[config.mk]
export PLATFORM = asap7
export DESIGN_NAME = display_serializer
export DESIGN_NICKNAME = d
export VERILOG_FILES = /design/src/rtl/display_serializer.sv
export SDC_FILE = /design/constraint.sdc
export NUM_CORES = 1
export LEC_CHECK = 0
export BUFFER_PORTS_ARGS = -buffer_cell BUFx2_ASAP7_75t_R
export CAP_MARGIN = 40
export CORE_ASPECT_RATIO = 1.2
export CORE_UTILIZATION = 45
export CORNER = BC
export CTS_CLUSTER_DIAMETER = 20
export DETAILED_ROUTE_END_ITERATION = 7
export PLACE_DENSITY = 0.72
export SKIP_LAST_GASP = 1
export SLEW_MARGIN = 10
export SYNTH_ARGS = -nofsm -noshare
export SYNTH_HDL_FRONTEND = slang
export SYNTH_SLANG_ARGS = --single-unit
[constraint.sdc]
# times in ps, capacitances in fF
create_clock -name clock -period 420 [get_ports clock]
set_input_delay 84 -clock clock [delete_from_list [all_inputs] [get_ports clock]]
set_output_delay 84 -clock clock [all_outputs]
set_load 1 [all_outputs]
[src/rtl/display_serializer.sv]
// rtl/display_serializer.sv - snapshot display registers and shift them out as a 64-bit framed serial word
//
// Ports:
//   clock, reset (async, active low)
//   load                      one-cycle strobe: capture the inputs below and send a frame
//   AVS/DAY/MAX/TIM/col/point mode and segment flags packed into the header byte
//   upper10..lower0001        six ASCII characters, sent in that order after the header
//   cs_n, sclk, sdata         3-wire link to the LCD controller, MSB first, data moves on sclk fall
//   busy                      frame in progress (start through end of inter-frame gap)
//   done                      one-cycle pulse coincident with cs_n rising
//   overrun                   sticky; a queued frame was overwritten before it was sent

module display_serializer #(
    parameter int CLK_DIV = 4
) (
    input  logic       clock,
    input  logic       reset,
    input  logic       load,
    input  logic       AVS,
    input  logic       DAY,
    input  logic       MAX,
    input  logic       TIM,
    input  logic       col,
    input  logic       point,
    input  logic [7:0] upper10,
    input  logic [7:0] upper01,
    input  logic [7:0] lower1000,
    input  logic [7:0] lower0100,
    input  logic [7:0] lower0010,
    input  logic [7:0] lower0001,
    output logic       cs_n,
    output logic       sclk,
    output logic       sdata,
    output logic       busy,
    output logic       done,
    output logic       overrun
);

    typedef enum logic [1:0] {IDLE, SHIFT_LO, SHIFT_HI, GAP} state_t;

    localparam logic [8:0] HALF_LAST = 9'(CLK_DIV - 1);
    localparam logic [8:0] GAP_LAST  = 9'(2 * CLK_DIV - 1);

    state_t      state, state_nx;
    logic [63:0] shreg, shreg_nx;
    logic [63:0] pend, pend_nx;
    logic        pend_vld, pend_vld_nx;
    logic [5:0]  bit_cnt, bit_cnt_nx;
    logic [8:0]  div_cnt, div_cnt_nx;
    logic        cs_n_nx, sclk_nx, busy_nx, done_nx, overrun_nx;

    logic [7:0]  hdr;
    logic [63:0] frame_in;

    assign hdr      = {2'b10, col, point, AVS, DAY, MAX, TIM};
    assign frame_in = {hdr, upper10, upper01, lower1000, lower0100, lower0010, lower0001,
                       hdr ^ upper10 ^ upper01 ^ lower1000 ^ lower0100 ^ lower0010 ^ lower0001};

    // The shift register's MSB is the line; it is zeroed at frame end so sdata idles low.
    assign sdata = shreg[63];

    always_comb begin
        state_nx    = state;
        shreg_nx    = shreg;
        pend_nx     = pend;
        pend_vld_nx = pend_vld;
        bit_cnt_nx  = bit_cnt;
        div_cnt_nx  = div_cnt;
        cs_n_nx     = cs_n;
        sclk_nx     = sclk;
        busy_nx     = busy;
        done_nx     = 1'b0;
        overrun_nx  = overrun;

        case (state)
            IDLE: begin
                if (pend_vld || load) begin
                    state_nx   = SHIFT_LO;
                    cs_n_nx    = 1'b0;
                    sclk_nx    = 1'b0;
                    bit_cnt_nx = 6'd63;
                    div_cnt_nx = 9'd0;
                    busy_nx    = 1'b1;
                    if (pend_vld) begin
                        // Queued frame goes first; a simultaneous load refills the queue.
                        shreg_nx    = pend;
                        pend_vld_nx = load;
                        if (load) pend_nx = frame_in;
                    end else begin
                        shreg_nx = frame_in;
                    end
                end
            end
            SHIFT_LO: begin
                if (div_cnt == HALF_LAST) begin
                    sclk_nx    = 1'b1;
                    div_cnt_nx = 9'd0;
                    state_nx   = SHIFT_HI;
                end else begin
                    div_cnt_nx = div_cnt + 9'd1;
                end
            end
            SHIFT_HI: begin
                if (div_cnt == HALF_LAST) begin
                    sclk_nx    = 1'b0;
                    div_cnt_nx = 9'd0;
                    if (bit_cnt == 6'd0) begin
                        cs_n_nx  = 1'b1;
                        shreg_nx = '0;
                        done_nx  = 1'b1;
                        state_nx = GAP;
                    end else begin
                        shreg_nx   = {shreg[62:0], 1'b0};
                        bit_cnt_nx = bit_cnt - 6'd1;
                        state_nx   = SHIFT_LO;
                    end
                end else begin
                    div_cnt_nx = div_cnt + 9'd1;
                end
            end
            GAP: begin
                if (div_cnt == GAP_LAST) begin
                    div_cnt_nx = 9'd0;
                    busy_nx    = 1'b0;
                    state_nx   = IDLE;
                end else begin
                    div_cnt_nx = div_cnt + 9'd1;
                end
            end
            default: state_nx = IDLE;
        endcase

        // Any load outside IDLE (including the last GAP cycle) lands in the queue.
        if (state != IDLE && load) begin
            pend_nx     = frame_in;
            pend_vld_nx = 1'b1;
            if (pend_vld) overrun_nx = 1'b1;
        end
    end

    always_ff @(posedge clock or negedge reset) begin
        if (!reset) begin
            state    <= IDLE;
            shreg    <= '0;
            pend     <= '0;
            pend_vld <= 1'b0;
            bit_cnt  <= 6'd0;
            div_cnt  <= 9'd0;
            cs_n     <= 1'b1;
            sclk     <= 1'b0;
            busy     <= 1'b0;
            done     <= 1'b0;
            overrun  <= 1'b0;
        end else begin
            state    <= state_nx;
            shreg    <= shreg_nx;
            pend     <= pend_nx;
            pend_vld <= pend_vld_nx;
            bit_cnt  <= bit_cnt_nx;
            div_cnt  <= div_cnt_nx;
            cs_n     <= cs_n_nx;
            sclk     <= sclk_nx;
            busy     <= busy_nx;
            done     <= done_nx;
            overrun  <= overrun_nx;
        end
    end

endmodule

==> impl_metrics.sql, run 1 <==
INSERT INTO impl_metrics (metric_group, metric, value, unit) VALUES
('critical_path', 'crit_path_end_kind', 'flip-flop', ''),
('timing', 'max_freq', '3452', 'MHz'),
('logic_synthesis', 'yosys.area.top_type', 'DFFASRHQNx1_ASAP7_75t_R', ''),
('floorplanning', 'fp.dieH', '20.05', 'um'),
('placement', 'detailed_place.area', '134.0', 'um^2'),
('cells_and_area', 'final_area', '139.2', 'um^2'),
('timing', 'finalHoldViolCount', '0', ''),
('cells_and_area', 'layout-drive-gt1-share', '23.69', '%'),
('detailed_routing', 'avgRoutedWirePerCell', '2.188', 'um'),
('cts', 'ctsLongestPathBuffers', '2', ''),
('timing', 'timing.hold.ws', '26.21', 'ps'),
('logic_synthesis', 'synthesis.instances', '818', ''),
('global_route', 'grt_overflow_total', '0', ''),
('critical_path', 'critical-path-slowest-cell', 'DFFASRHQNx1_ASAP7_75t_R', ''),
('cts', 'cts_post_setup_buffers_inserted', '0', ''),
('detailed_routing', 'dr.max_layer_used', 'M5', ''),
('placement', 'port-buffer-count', '62', ''),
('critical_path', 'worst_ep_arrival_time', '337', 'ps'),
('cells_and_area', 'num-nets-final', '1055', ''),
('detailed_routing', 'm4WireLength', '231', 'um'),
('placement', 'placement.setup.worst_slack', '136.0', 'ps'),
('cts', 'clockRootBuffer', 'BUFx4_ASAP7_75t_R', ''),
('job', 'cap_viol_max_count', '0', ''),
('critical_path', 'critical_path.max_fanout', '51', ''),
('placement', 'place_congestion', '0.5526', ''),
('global_route', 'grt_pass1_vias', '7443', ''),
('floorplanning', 'floorplan.die.width', '17.04', 'um'),
('logic_synthesis', 'postSynthAreaPerCell', '0.1494', 'um^2'),
('detailed_routing', 'final_antenna_net_count', '0', ''),
('detailed_routing', 'drc_errors', '0', ''),
('detailed_routing', 'routed-wl-m3', '1315', 'um'),
('power_and_ir_drop', 'pwr_density_cell', '18360', 'nW/um^2'),
('critical_path', 'setup.reg_to_reg.worst_slack', '130', 'ps'),
('cells_and_area', 'antennaDiodeCount', '0', ''),
('timing', 'setup_tns', '0', 'ps'),
('logic_synthesis', 'synth.yosys.seq_area_share', '46.52', '%'),
('critical_path', 'r2r_start', 'state[1]', ''),
('outcome', 'run_status', 'completed', ''),
('detailed_routing', 'num_vias', '8356', ''),
('cts', 'cts_inserted_buffers', '17', ''),
('timing', 'finalSetupViolCount', '0', ''),
('detailed_routing', 'firstDrtPassIters', '4', ''),
('power_and_ir_drop', 'ir_worst_vdd', '5509', 'uV'),
('logic_synthesis', 'synth_area', '122.2', 'um^2'),
('power_and_ir_drop', 'leakagePower', '0.06671', 'uW'),
('floorplanning', 'floorplan.core_area', '267.5', 'um^2'),
('power_and_ir_drop', 'total_power', '2555', 'uW'),
('global_route', 'track_usage', '9.140', '%'),
('timing', 'grt_setup_unrepaired', 'no', ''),
('logic_synthesis', 'register_bit_total_from_synthesis', '150', ''),
('logic_synthesis', 'ys_top_cells_by_area', 'DFFASRHQNx1_ASAP7_75t_R (47%), AO21x1_ASAP7_75t_R (9.0%), NOR2x1_ASAP7_75t_R (7.9%)', ''),
('timing', 'drv_slew', '0', ''),
('critical_path', 'worst_r2r_path_depth', '6', ''),
('critical_path', 'cp_data_required_time', '467', 'ps'),
('detailed_routing', 'avgViaCountPerCell', '7.323', ''),
('critical_path', 'regToRegEndpoint', 'shreg[14]', ''),
('critical_path', 'cp-start-kind', 'flip-flop', ''),
('logic_synthesis', 'ys_warn_count', '1', ''),
('global_route', 'grt_max_degree', '80', ''),
('timing', 'finClkSkew', '4.654', 'ps'),
('placement', 'dp_hpwl', '1672', 'um'),
('cts', 'clk_pin_slew', '12', 'ps'),
('global_route', 'grt_first_pass_wirelength', '3962', 'um'),
('timing', 'min_period', '289.7', 'ps'),
('cts', 'cts_tree', 'built', ''),
('floorplanning', 'dieArea', '341.8', 'um^2'),
('floorplanning', 'boundaryPins', '63', ''),
('timing', 'layout_setup_ws', '130.3', 'ps'),
('cts', 'cts_htree_levels', '4', ''),
('cts', 'clk_latency', '64', 'ps'),
('detailed_routing', 'routed_wirelength', '2497', 'um');
==> cell usage in the layout, fill, tap and decap left out, types with 2 or more instances in the layout <==
master	n
BUFx6f_ASAP7_75t_R	3
XNOR2x2_ASAP7_75t_R	37
BUFx8_ASAP7_75t_R	2
OR3x1_ASAP7_75t_R	8
BUFx2_ASAP7_75t_R	63
AND4x1_ASAP7_75t_R	28
INVx1_ASAP7_75t_R	55
AND2x2_ASAP7_75t_R	21
AOI211x1_ASAP7_75t_R	5
AO21x1_ASAP7_75t_R	126
NAND2x1_ASAP7_75t_R	42
AOI21x1_ASAP7_75t_R	39
AND4x2_ASAP7_75t_R	7
OAI21x1_ASAP7_75t_R	11
AO32x1_ASAP7_75t_R	3
BUFx16f_ASAP7_75t_R	3
NOR2x1_ASAP7_75t_R	111
OR2x2_ASAP7_75t_R	7
AND3x1_ASAP7_75t_R	10
XOR2x2_ASAP7_75t_R	12
BUFx12_ASAP7_75t_R	4
AO221x1_ASAP7_75t_R	26
OA211x2_ASAP7_75t_R	36
OA21x2_ASAP7_75t_R	9
TIEHIx1_ASAP7_75t_R	150
OR4x1_ASAP7_75t_R	3
BUFx10_ASAP7_75t_R	16
INVx4_ASAP7_75t_R	2
DFFASRHQNx1_ASAP7_75t_R	150
BUFx3_ASAP7_75t_R	7
INVx3_ASAP7_75t_R	2
==> logic make-up after synthesis <==
family          share of synthesized area [%]
compound gates                          22.57
simple gates                            18.22
flops                                   46.52
buf+inv                                 6.120
xor+xnor                                6.430
fa+ha+maj                              0.1074
other cells                           0.03579
==> synthesized netlist by cell type, types with 9 or more instances <==
cell type                number
XNOR2x2_ASAP7_75t_R          37
AND3x1_ASAP7_75t_R           10
NOR2x1_ASAP7_75t_R          111
OAI21x1_ASAP7_75t_R          11
AO221x1_ASAP7_75t_R          26
DFFASRHQNx1_ASAP7_75t_R     150
BUFx2_ASAP7_75t_R            52
AND2x2_ASAP7_75t_R           21
OA21x2_ASAP7_75t_R            9
XOR2x2_ASAP7_75t_R           12
AND4x1_ASAP7_75t_R           28
NAND2x1_ASAP7_75t_R          42
OA211x2_ASAP7_75t_R          36
INVx1_ASAP7_75t_R            55
AO21x1_ASAP7_75t_R          126
AOI21x1_ASAP7_75t_R          39
==> worst max-delay path by stage <==
stage | from | end | slack (ps) | cells past startpoint
5_1_grt | state[1] | shreg[54] | 122 | 6
4_1_cts | state[1] | shreg[54] | 132 | 6
3_3_place_gp | load | shreg[19] | 117 | 5
2_1_floorplan | div_cnt[6] | cs_n | 205 | 7
3_5_place_dp | state[1] | shreg[54] | 136 | 6
6_report | state[1] | shreg[14] | 130 | 6
==> sequential cells by signal, summed over array words and instances, names as in the netlist <==
register / cells
div_cnt: 9
done: 1
pend_vld: 1
cs_n: 1
shreg: 64
state: 2
busy: 1
pend: 63
sclk: 1
bit_cnt: 6
overrun: 1
==> routing by layer <==
metal | vias up | global-route usage, %
M7 | - | 0
M6 | 0 | 0
M5 | 0 | 2.313
M4 | 57 | 2.153
M3 | 514 | 18.98
M2 | 4765 | 21.18
M1 | 3020 | -
==> metrics by stage <==
stage	util [%]	std cells
floorplan	-	967
global placement	49.72	1108
detailed placement	50.08	1111
CTS	52.03	1141
global route	52.03	1141
finish	52.03	1141
==> worst max-delay path: cells and delay by family, from the launching register on <==
kind	cells	cell delay, ps
AOI/OAI and AO/OA	3	92
DFF	1	73
buffers and inverters	2	61
and+or+nand+nor	1	29
==> final cells by class <==
type / instances / area (um^2)
clock buffers: 25 / 4.797
clock inverters: 5 / 0.4228
fillers: 1382 / 128.3
inverters: 55 / 2.406
multi-input cells: 550 / 57.84
flip-flops and latches: 150 / 56.86
well taps: 132 / 3.849
tie cells: 150 / 6.561
repair buffers: 74 / 6.459
==> report_power, final <==
part           internal, uW  leakage, uW  total, uW  switching (uW)
clock                   322      0.00482        534             212
combinational           509       0.0443       1090             582
sequential              773       0.0176        930             157
(Power assumes the default switching activity.)
==> run 2, diff against run 1 <==
- ABC_AREA: default -> 1
- PLACE_DENSITY: 0.72 -> 0.75
- clock period: 420 -> 240 ps (I/O delays scaled with it)
==> run 2 against run 1 <==
Clock power grew 78%. Hold slack got worse by 23 ps. Register-to-register slack worse by 130 ps. Total power grew 94%. Highest routed layer unchanged.
==> impl_metrics.sql, run 2 <==
INSERT INTO impl_metrics (metric_group, metric, value, unit) VALUES
('cts', 'cts_inserted_buffers', '17', ''),
('timing', 'finalHoldViolCount', '0', ''),
('detailed_routing', 'final_antenna_net_count', '0', ''),
('cells_and_area', 'mostFrequentLayoutCells', 'AO21x1_ASAP7_75t_R (219), DFFASRHQNx1_ASAP7_75t_R (150), TIEHIx1_ASAP7_75t_R (150)', ''),
('timing', 'post-route-period-util', '99.13', '%'),
('cells_and_area', 'area_growth', '17.18', '%'),
('critical_path', 'critical_path.max_fanout', '32', ''),
('global_route', 'grt_max_degree', '48', ''),
('cells_and_area', 'n_fill_cell', '1367', ''),
('detailed_routing', 'firstDrtPassIters', '4', ''),
('timing', 'setup_tns', '0', 'ps'),
('floorplanning', 'dieArea', '349.3', 'um^2'),
('critical_path', 'crit_path_end_kind', 'flip-flop', ''),
('logic_synthesis', 'yosys.area.top_type_share', '45.40', '%'),
('detailed_routing', 'routed_wirelength', '2584', 'um'),
('detailed_routing', 'wirelength_m2', '904', 'um'),
('timing', 'grt_setup_unrepaired', 'no', ''),
('timing', 'layout_setup_ws', '2.084', 'ps'),
('detailed_routing', 'drc_errors', '0', ''),
('logic_synthesis', 'yosys.cell_count.top_type', 'AO21x1_ASAP7_75t_R', ''),
('cts', 'cts_post_setup_buffers_inserted', '0', ''),
('logic_synthesis', 'register_bit_total_from_synthesis', '150', ''),
('global_route', 'grt_first_pass_wirelength', '4127', 'um'),
('cells_and_area', 'post_layout_nonfiller_instances', '1238', ''),
('detailed_routing', '1st_iter_drt_viols', '187', ''),
('cts', 'cts_tree', 'built', ''),
('job', 'cap_viol_max_count', '0', ''),
('floorplanning', 'floorplan.die.width', '17.23', 'um'),
('detailed_routing', 'num_vias', '8646', ''),
('power_and_ir_drop', 'pwr_density_cell', '33790', 'nW/um^2'),
('global_route', 'grt_overflow_total', '0', ''),
('power_and_ir_drop', 'leakagePower', '0.06742', 'uW'),
('timing', 'min_period', '237.9', 'ps'),
('timing', 'finalSetupViolCount', '0', ''),
('hold_path', 'min_path_type', 'in2reg', ''),
('logic_synthesis', 'synth_ff_type', 'DFFASRHQNx1_ASAP7_75t_R', ''),
('outcome', 'run_status', 'completed', ''),
('cts', 'clk_pin_slew', '12', 'ps'),
('critical_path', 'cp-start-kind', 'flip-flop', ''),
('critical_path', 'path_class', 'reg2reg', ''),
('critical_path', 'r2r_start', 'div_cnt[1]', ''),
('cells_and_area', 'max_ffs_per_register', '64', ''),
('logic_synthesis', 'synthSimpleGateAreaFrac', '11.92', '%'),
('cells_and_area', 'layout-drive-gt1-share', '26.00', '%'),
('logic_synthesis', 'ys_top_cells_by_count', 'AO21x1_ASAP7_75t_R (219), DFFASRHQNx1_ASAP7_75t_R (150), NOR2x1_ASAP7_75t_R (109), OAI21x1_ASAP7_75t_R (71), BUFx2_ASAP7_75t_R (56)', ''),
('placement', 'port-buffer-count', '62', ''),
('placement', 'place_congestion', '0.5754', ''),
('placement', 'placed_cells', '1180', ''),
('cells_and_area', 'antennaDiodeCount', '0', ''),
('cts', 'cts_htree_levels', '4', ''),
('timing', 'finClkSkew', '4.294', 'ps'),
('logic_synthesis', 'synthesis.instances', '860', ''),
('timing', 'drv_slew', '0', ''),
('logic_synthesis', 'ys_top_cells_by_area', 'DFFASRHQNx1_ASAP7_75t_R (45%), AO21x1_ASAP7_75t_R (15%), NOR2x1_ASAP7_75t_R (7.6%)', ''),
('logic_synthesis', 'post_synthesis_compound_gate_area_fraction', '30.56', '%'),
('logic_synthesis', 'yosys.area.top_type', 'DFFASRHQNx1_ASAP7_75t_R', ''),
('detailed_routing', 'avgViaCountPerCell', '6.984', ''),
('cts', 'clockRootBuffer', 'BUFx4_ASAP7_75t_R', ''),
('placement', 'dp_hpwl', '1811', 'um'),
('floorplanning', 'fp.dieH', '20.28', 'um'),
('cts', 'clk_latency', '64', 'ps'),
('logic_synthesis', 'yosys.cell_types.count', '30', ''),
('logic_synthesis', 'adder_and_majority_cell_fraction_of_the_synthesized_area', '0', '%'),
('detailed_routing', 'avgRoutedWirePerCell', '2.087', 'um'),
('logic_synthesis', 'post_synth_xor_area_fraction', '6.275', '%'),
('cells_and_area', 'layout.cells.most_common', 'AO21x1_ASAP7_75t_R', ''),
('floorplanning', 'floorplan.initialDensity', '45.63', '%'),
('critical_path', 'crit_start', 'div_cnt[1]', ''),
('cts', 'ctsLongestPathBuffers', '2', ''),
('cells_and_area', 'largestRegisters', 'shreg x64, pend x63, div_cnt x9', ''),
('floorplanning', 'floorplan.rows', '67', ''),
('logic_synthesis', 'synth_area', '125.2', 'um^2'),
('timing', 'relSlewSlack', '72.04', '%'),
('critical_path', 'cp_data_required_time', '287', 'ps'),
('timing', 'worst-slew-pin-transition', '89.49', 'ps'),
('cells_and_area', 'multi_input_comb_area', '61.18', 'um^2'),
('power_and_ir_drop', 'ir_worst_vdd', '11780', 'uV'),
('critical_path', 'worst_ep_arrival_time', '285', 'ps'),
('logic_synthesis', 'ys_async_sr_fraction', '100.0', '%'),
('detailed_routing', 'routed-wl-m3', '1408', 'um'),
('logic_synthesis', 'ys_warn_count', '1', ''),
('detailed_routing', 'm4WireLength', '222', 'um'),
('logic_synthesis', 'postSynthAreaPerCell', '0.1456', 'um^2'),
('global_route', 'track_usage', '9.219', '%'),
('floorplanning', 'floorplan.core_area', '274.5', 'um^2'),
('timing', 'max_freq', '4203', 'MHz'),
('logic_synthesis', 'synth.yosys.seq_area_share', '45.40', '%'),
('hold_path', 'timing.hold.worst.start', 'TIM', ''),
('cells_and_area', 'registers.top_by_ff_count', 'shreg', ''),
('logic_synthesis', 'dominant_combinational_cell_family_by_area_after_synthesis', 'compound AO/OA/AOI/OAI gates', ''),
('global_route', 'grt_pass1_vias', '8024', ''),
('cts', 'sink_count_of_the_clock_tree', '150', ''),
('placement', 'placement.setup.worst_slack', '13.63', 'ps'),
('cells_and_area', 'num-nets-final', '1149', ''),
('floorplanning', 'boundaryPins', '63', ''),
('cells_and_area', 'area.sequential', '56.86', 'um^2');
run 2: changes by cell type in the layout (fill, tap and decap cells not counted), sizes merged, moves of 30 or more:
cell   delta
AND4     -33
AO21     +93
OAI21    +60
OA22     +30
BUF      +52
OA211    -36
XOR2     +36
XNOR2    -36
run 2: layer usage:
layer,GRT usage (%),share of wire [%],up-vias
M1,-,-,3223
M2,20.08,35,4882
M3,20.32,54,492
M4,2.246,8.6,49
M5,1.964,1.9,0
M6,0,0,0
M7,0,0,-
run 2: power by group:
part / leakage, uW / total [uW] / internal [uW] / switching [uW]
clock network: 0.00494 / 953 / 582 / 371
logic: 0.0452 / 2450 / 1140 / 1310
registers: 0.0173 / 1550 / 1330 / 227
run 2: final timing paths:
path / cells after the start / to / slack (ps)
max: 9 / shreg[8] / 2
max reg2reg: 9 / shreg[8] / 2
min reg2reg: 1 / pend[63] / 38
min: 2 / pend[56] / 3
min in group asynchronous: 2 / shreg[49] / 7
max in group asynchronous: 3 / shreg[15] / 155
run 2: repair_timing:
item	4_1_cts	5_1_grt
setup endpoints to repair	0	6
hold buffers	21	6
endpoints found under the hold margin	41	6
gates resized for setup	0	1
run 2: cells by family (layout without fill, tap and decap cells):
group,after synthesis,after routing
other cells,1,150
flops,150,150
buf+inv,118,213
xor+xnor,49,49
simple gates,163,163
compound gates,379,379
run 2: metrics by stage:
step                util, %  hold WS [ps]  area [um^2]  total power [uW]
floorplan                 -         22.21        131.8              3710
global placement      50.78         37.08        139.4              3970
detailed placement    50.78         37.58        139.4              4000
CTS                   53.30        0.3072        146.3              4954
global route          53.47       0.06090        146.8              5113
finish                53.47         2.805        146.8              4959
run 2: layout make-up:
type                            instances  area share [%]
Clock inverter                          5          0.2682
Multi-Input combinational cell        591           41.68
Tie cell                              150           4.471
Timing Repair Buffer                  125           7.034
Sequential cell                       150           38.74
Tap cell                              134           2.662
Inverter                               57           1.748
Clock buffer                           26           3.388
run 2: critical path, stage by stage (launching register included):
cell and delay, ps:
DFFASRHQNx1_ASAP7_75t_R 49, NOR2x1_ASAP7_75t_R 15, AND3x1_ASAP7_75t_R 15, NAND2x1_ASAP7_75t_R 14
NOR2x1_ASAP7_75t_R 16, OAI21x1_ASAP7_75t_R 20, INVx1_ASAP7_75t_R 18, BUFx6f_ASAP7_75t_R 22
AO21x1_ASAP7_75t_R 28, OAI21x1_ASAP7_75t_R 6
==> run 3, diff against run 2 <==
--- a/config.mk
+++ b/config.mk
@@ -20,2 +20,3 @@
 export SYNTH_HDL_FRONTEND = slang
 export SYNTH_SLANG_ARGS = --single-unit
+export TNS_END_PERCENT = 1
==> constraint.sdc (replaced) <==
# times in ps, capacitances in fF
create_clock -name clock -period 240 [get_ports clock]
set_input_delay 24 -clock clock [delete_from_list [all_inputs] [get_ports clock]]
set_output_delay 24 -clock clock [all_outputs]
set_load 1 [all_outputs]
==> run 3 against run 2 <==
Count of clock-buffer cells in the layout grew 1. Hold slack lost 0.71 ps. Sequential cell count is the same. Sequential power is essentially flat. First-iteration DRC count grew 14%. Utilization grew 2.4 points. Wire length grew 4.4%. Die area is the same. Highest routed layer unchanged. Combinational power grew 3%. Largest power group unchanged. Register-to-register slack gained 4 ps.
==> impl_metrics.sql, run 3 (synthesis gave the netlist of run 2 again) <==
INSERT INTO impl_metrics (metric_group, metric, value, unit) VALUES
('power_and_ir_drop', 'switching_share_of_total_power', '38.42', '%'),
('critical_path', 'cp_data_required_time', '287', 'ps'),
('cells_and_area', 'antennaDiodeCount', '0', ''),
('cells_and_area', 'layout-drive-gt1-share', '31.75', '%'),
('cts', 'cts_inserted_buffers', '17', ''),
('timing', 'grt_setup_unrepaired', 'no', ''),
('global_route', 'grt_overflow_total', '0', ''),
('power_and_ir_drop', 'leakagePower', '0.07157', 'uW'),
('cells_and_area', 'max_ffs_per_register', '64', ''),
('hold_path', 'min_path_type', 'in2reg', ''),
('global_route', 'grt_max_degree', '68', ''),
('timing', 'setup_tns', '0', 'ps'),
('timing', 'timing.hold.ws', '2.094', 'ps'),
('floorplanning', 'floorplan.initialDensity', '45.63', '%'),
('timing', 'max_freq', '4283', 'MHz'),
('cells_and_area', 'area_growth', '22.49', '%'),
('critical_path', 'crit_path_end_kind', 'flip-flop', ''),
('floorplanning', 'floorplan.die.width', '17.23', 'um'),
('cells_and_area', 'final_area', '153.4', 'um^2'),
('floorplanning', 'dieArea', '349.3', 'um^2'),
('critical_path', 'critical-path-slowest-cell', 'DFFASRHQNx1_ASAP7_75t_R', ''),
('power_and_ir_drop', 'pwr-share-seq', '31.2', '%'),
('placement', 'dp_hpwl', '1773', 'um'),
('job', 'cap_viol_max_count', '0', ''),
('detailed_routing', 'avgViaCountPerCell', '6.908', ''),
('timing', 'finalHoldViolCount', '0', ''),
('timing', 'layout_setup_ws', '6.542', 'ps'),
('placement', 'place_congestion', '0.5705', ''),
('cells_and_area', 'n_fill_cell', '1301', ''),
('power_and_ir_drop', 'clock_share_of_power', '17.9', '%'),
('timing', 'finClkSkew', '3.934', 'ps'),
('critical_path', 'cp-start-kind', 'flip-flop', ''),
('cts', 'cts_tree', 'built', ''),
('cts', 'sink_count_of_the_clock_tree', '150', ''),
('cts', 'ctsLongestPathBuffers', '2', ''),
('cells_and_area', 'num-nets-final', '1244', ''),
('timing', 'worst-slew-pin-transition', '144.0', 'ps'),
('floorplanning', 'boundaryPins', '63', ''),
('placement', 'port-buffer-count', '62', ''),
('floorplanning', 'floorplan.rows', '67', ''),
('cts', 'clockRootBuffer', 'BUFx4_ASAP7_75t_R', ''),
('critical_path', 'worst_path_largest_cell_delay', '48', 'ps'),
('power_and_ir_drop', 'total_switching_power', '1904', 'uW'),
('power_and_ir_drop', 'p_comb_share', '50.8', '%'),
('cts', 'clk_pin_slew', '11', 'ps'),
('critical_path', 'cell_breakdown_of_the_critical_path', 'NOR2x1 -> AND3x1 -> NAND2x1 -> NOR2x1 -> OAI21x1 -> BUFx3 -> NOR2x2 -> INVx2 -> BUFx6f -> OAI21x1', ''),
('detailed_routing', 'avgRoutedWirePerCell', '2.027', 'um'),
('cells_and_area', 'mostFrequentLayoutCells', 'AO21x1_ASAP7_75t_R (219), BUFx2_ASAP7_75t_R (188), DFFASRHQNx1_ASAP7_75t_R (150), TIEHIx1_ASAP7_75t_R (150), NOR2x1_ASAP7_75t_R (108)', ''),
('cts', 'cts_htree_levels', '4', ''),
('timing', 'finalSetupViolCount', '0', ''),
('power_and_ir_drop', 'pwr_density_cell', '32310', 'nW/um^2'),
('floorplanning', 'fp.dieH', '20.28', 'um'),
('placement', 'detailed_place.area', '139.5', 'um^2'),
('cells_and_area', 'layout.cells.most_common', 'AO21x1_ASAP7_75t_R', ''),
('placement', 'placement.setup.worst_slack', '14.99', 'ps'),
('critical_path', 'critical_path.max_fanout', '23', ''),
('detailed_routing', 'firstDrtPassIters', '4', ''),
('power_and_ir_drop', 'ir_worst_vdd', '10370', 'uV'),
('cells_and_area', 'multi_input_comb_area', '61.18', 'um^2'),
('timing', 'drv_slew', '0', ''),
('detailed_routing', '1st_iter_drt_viols', '214', ''),
('critical_path', 'worst_ep_arrival_time', '280', 'ps'),
('detailed_routing', 'drc_errors', '0', ''),
('global_route', 'track_usage', '9.559', '%'),
('cts', 'gates_resized_cts_repair', '0', ''),
('timing', 'post-route-period-util', '97.27', '%'),
('detailed_routing', 'final_antenna_net_count', '0', ''),
('detailed_routing', 'routed_wirelength', '2698', 'um'),
('cts', 'clk_latency', '62', 'ps'),
('critical_path', 'path_class', 'reg2reg', ''),
('detailed_routing', 'num_vias', '9195', ''),
('floorplanning', 'floorplan.core_area', '274.5', 'um^2'),
('timing', 'relSlewSlack', '54.99', '%'),
('global_route', 'grt_first_pass_wirelength', '4343', 'um'),
('power_and_ir_drop', 'intPower', '3052', 'uW'),
('outcome', 'run_status', 'completed', ''),
('global_route', 'grt_pass1_vias', '8529', ''),
('cells_and_area', 'registers.top_by_ff_count', 'shreg', ''),
('cells_and_area', 'area.sequential', '56.86', 'um^2'),
('cells_and_area', 'largestRegisters', 'shreg x64, pend x63, div_cnt x9', ''),
('timing', 'min_period', '233.5', 'ps');
run 3: cell types whose count changed in the layout (fill, tap and decap cells not counted), sizes merged:
| cell | change |
|---|---|
| BUF | +96 |
| INV | -3 |
run 3: repair_timing:
item,4_1_cts,5_1_grt
endpoints found under the setup margin,0,3
hold endpoints to repair,104,1
hold buffers,121,1
setup buffers,0,1
run 3: power by group through the flow:
stage	logic, uW	registers, uW	clock network, uW
4_1_cts	2500	1550	891
3_5_place_dp	2450	1560	0
3_3_place_gp	2430	1560	0
6_report	2520	1550	888
2_1_floorplan	2170	1540	0
5_1_grt	2620	1560	920
run 3: critical path, delay by kind of cell, from the launching register on:
family | cells | cell delay [ps]
AND/OR/NAND/NOR | 5 | 72
buffers and inverters | 3 | 49
flip-flops | 1 | 48
AO/OA/AOI/OAI | 2 | 30
run 3: metal layers:
metal  routed length [um]  up-vias  GRT usage, %
M1                      -     3411             -
M2                    929     5150         21.17
M3                   1459      575         20.86
M4                    247       59         2.235
M5                     61        0         2.056
M6                      0        0             0
M7                      0        -             0
run 3: final timing paths:
| kind | slack [ps] | startpoint | depth (start not counted) | to |
|---|---|---|---|---|
| worst max-delay path | 7 | div_cnt[1] | 10 | shreg[37] |
| worst min-delay path | 2 | DAY | 4 | pend[58] |
| worst min register to register | 36 | shreg[61] | 1 | shreg[62] |
| max in group asynchronous | 169 | reset | 4 | cs_n |
| min in group asynchronous | 3 | reset | 4 | shreg[55] |
| worst max register to register | 7 | div_cnt[1] | 10 | shreg[37] |
run 3: area by class of cell:
class / instances / share of cell area (%)
Timing Repair Buffer: 220 / 11.38
Inverter: 57 / 1.673
Tap cell: 134 / 2.547
Clock buffer: 27 / 3.079
Tie cell: 150 / 4.277
Sequential cell: 150 / 37.07
Multi-Input combinational cell: 591 / 39.88
Clock inverter: 2 / 0.1045
run 3: metrics by stage:
stage                     util (%)  total power [uW]  cells
after global placement       50.84              3986   1179
after floorplan                  -              3710   1009
after global routing         55.89              5108   1331
after detailed placement     50.84              4013   1179
after CTS                    55.83              4943   1329
final                        55.89              4956   1331
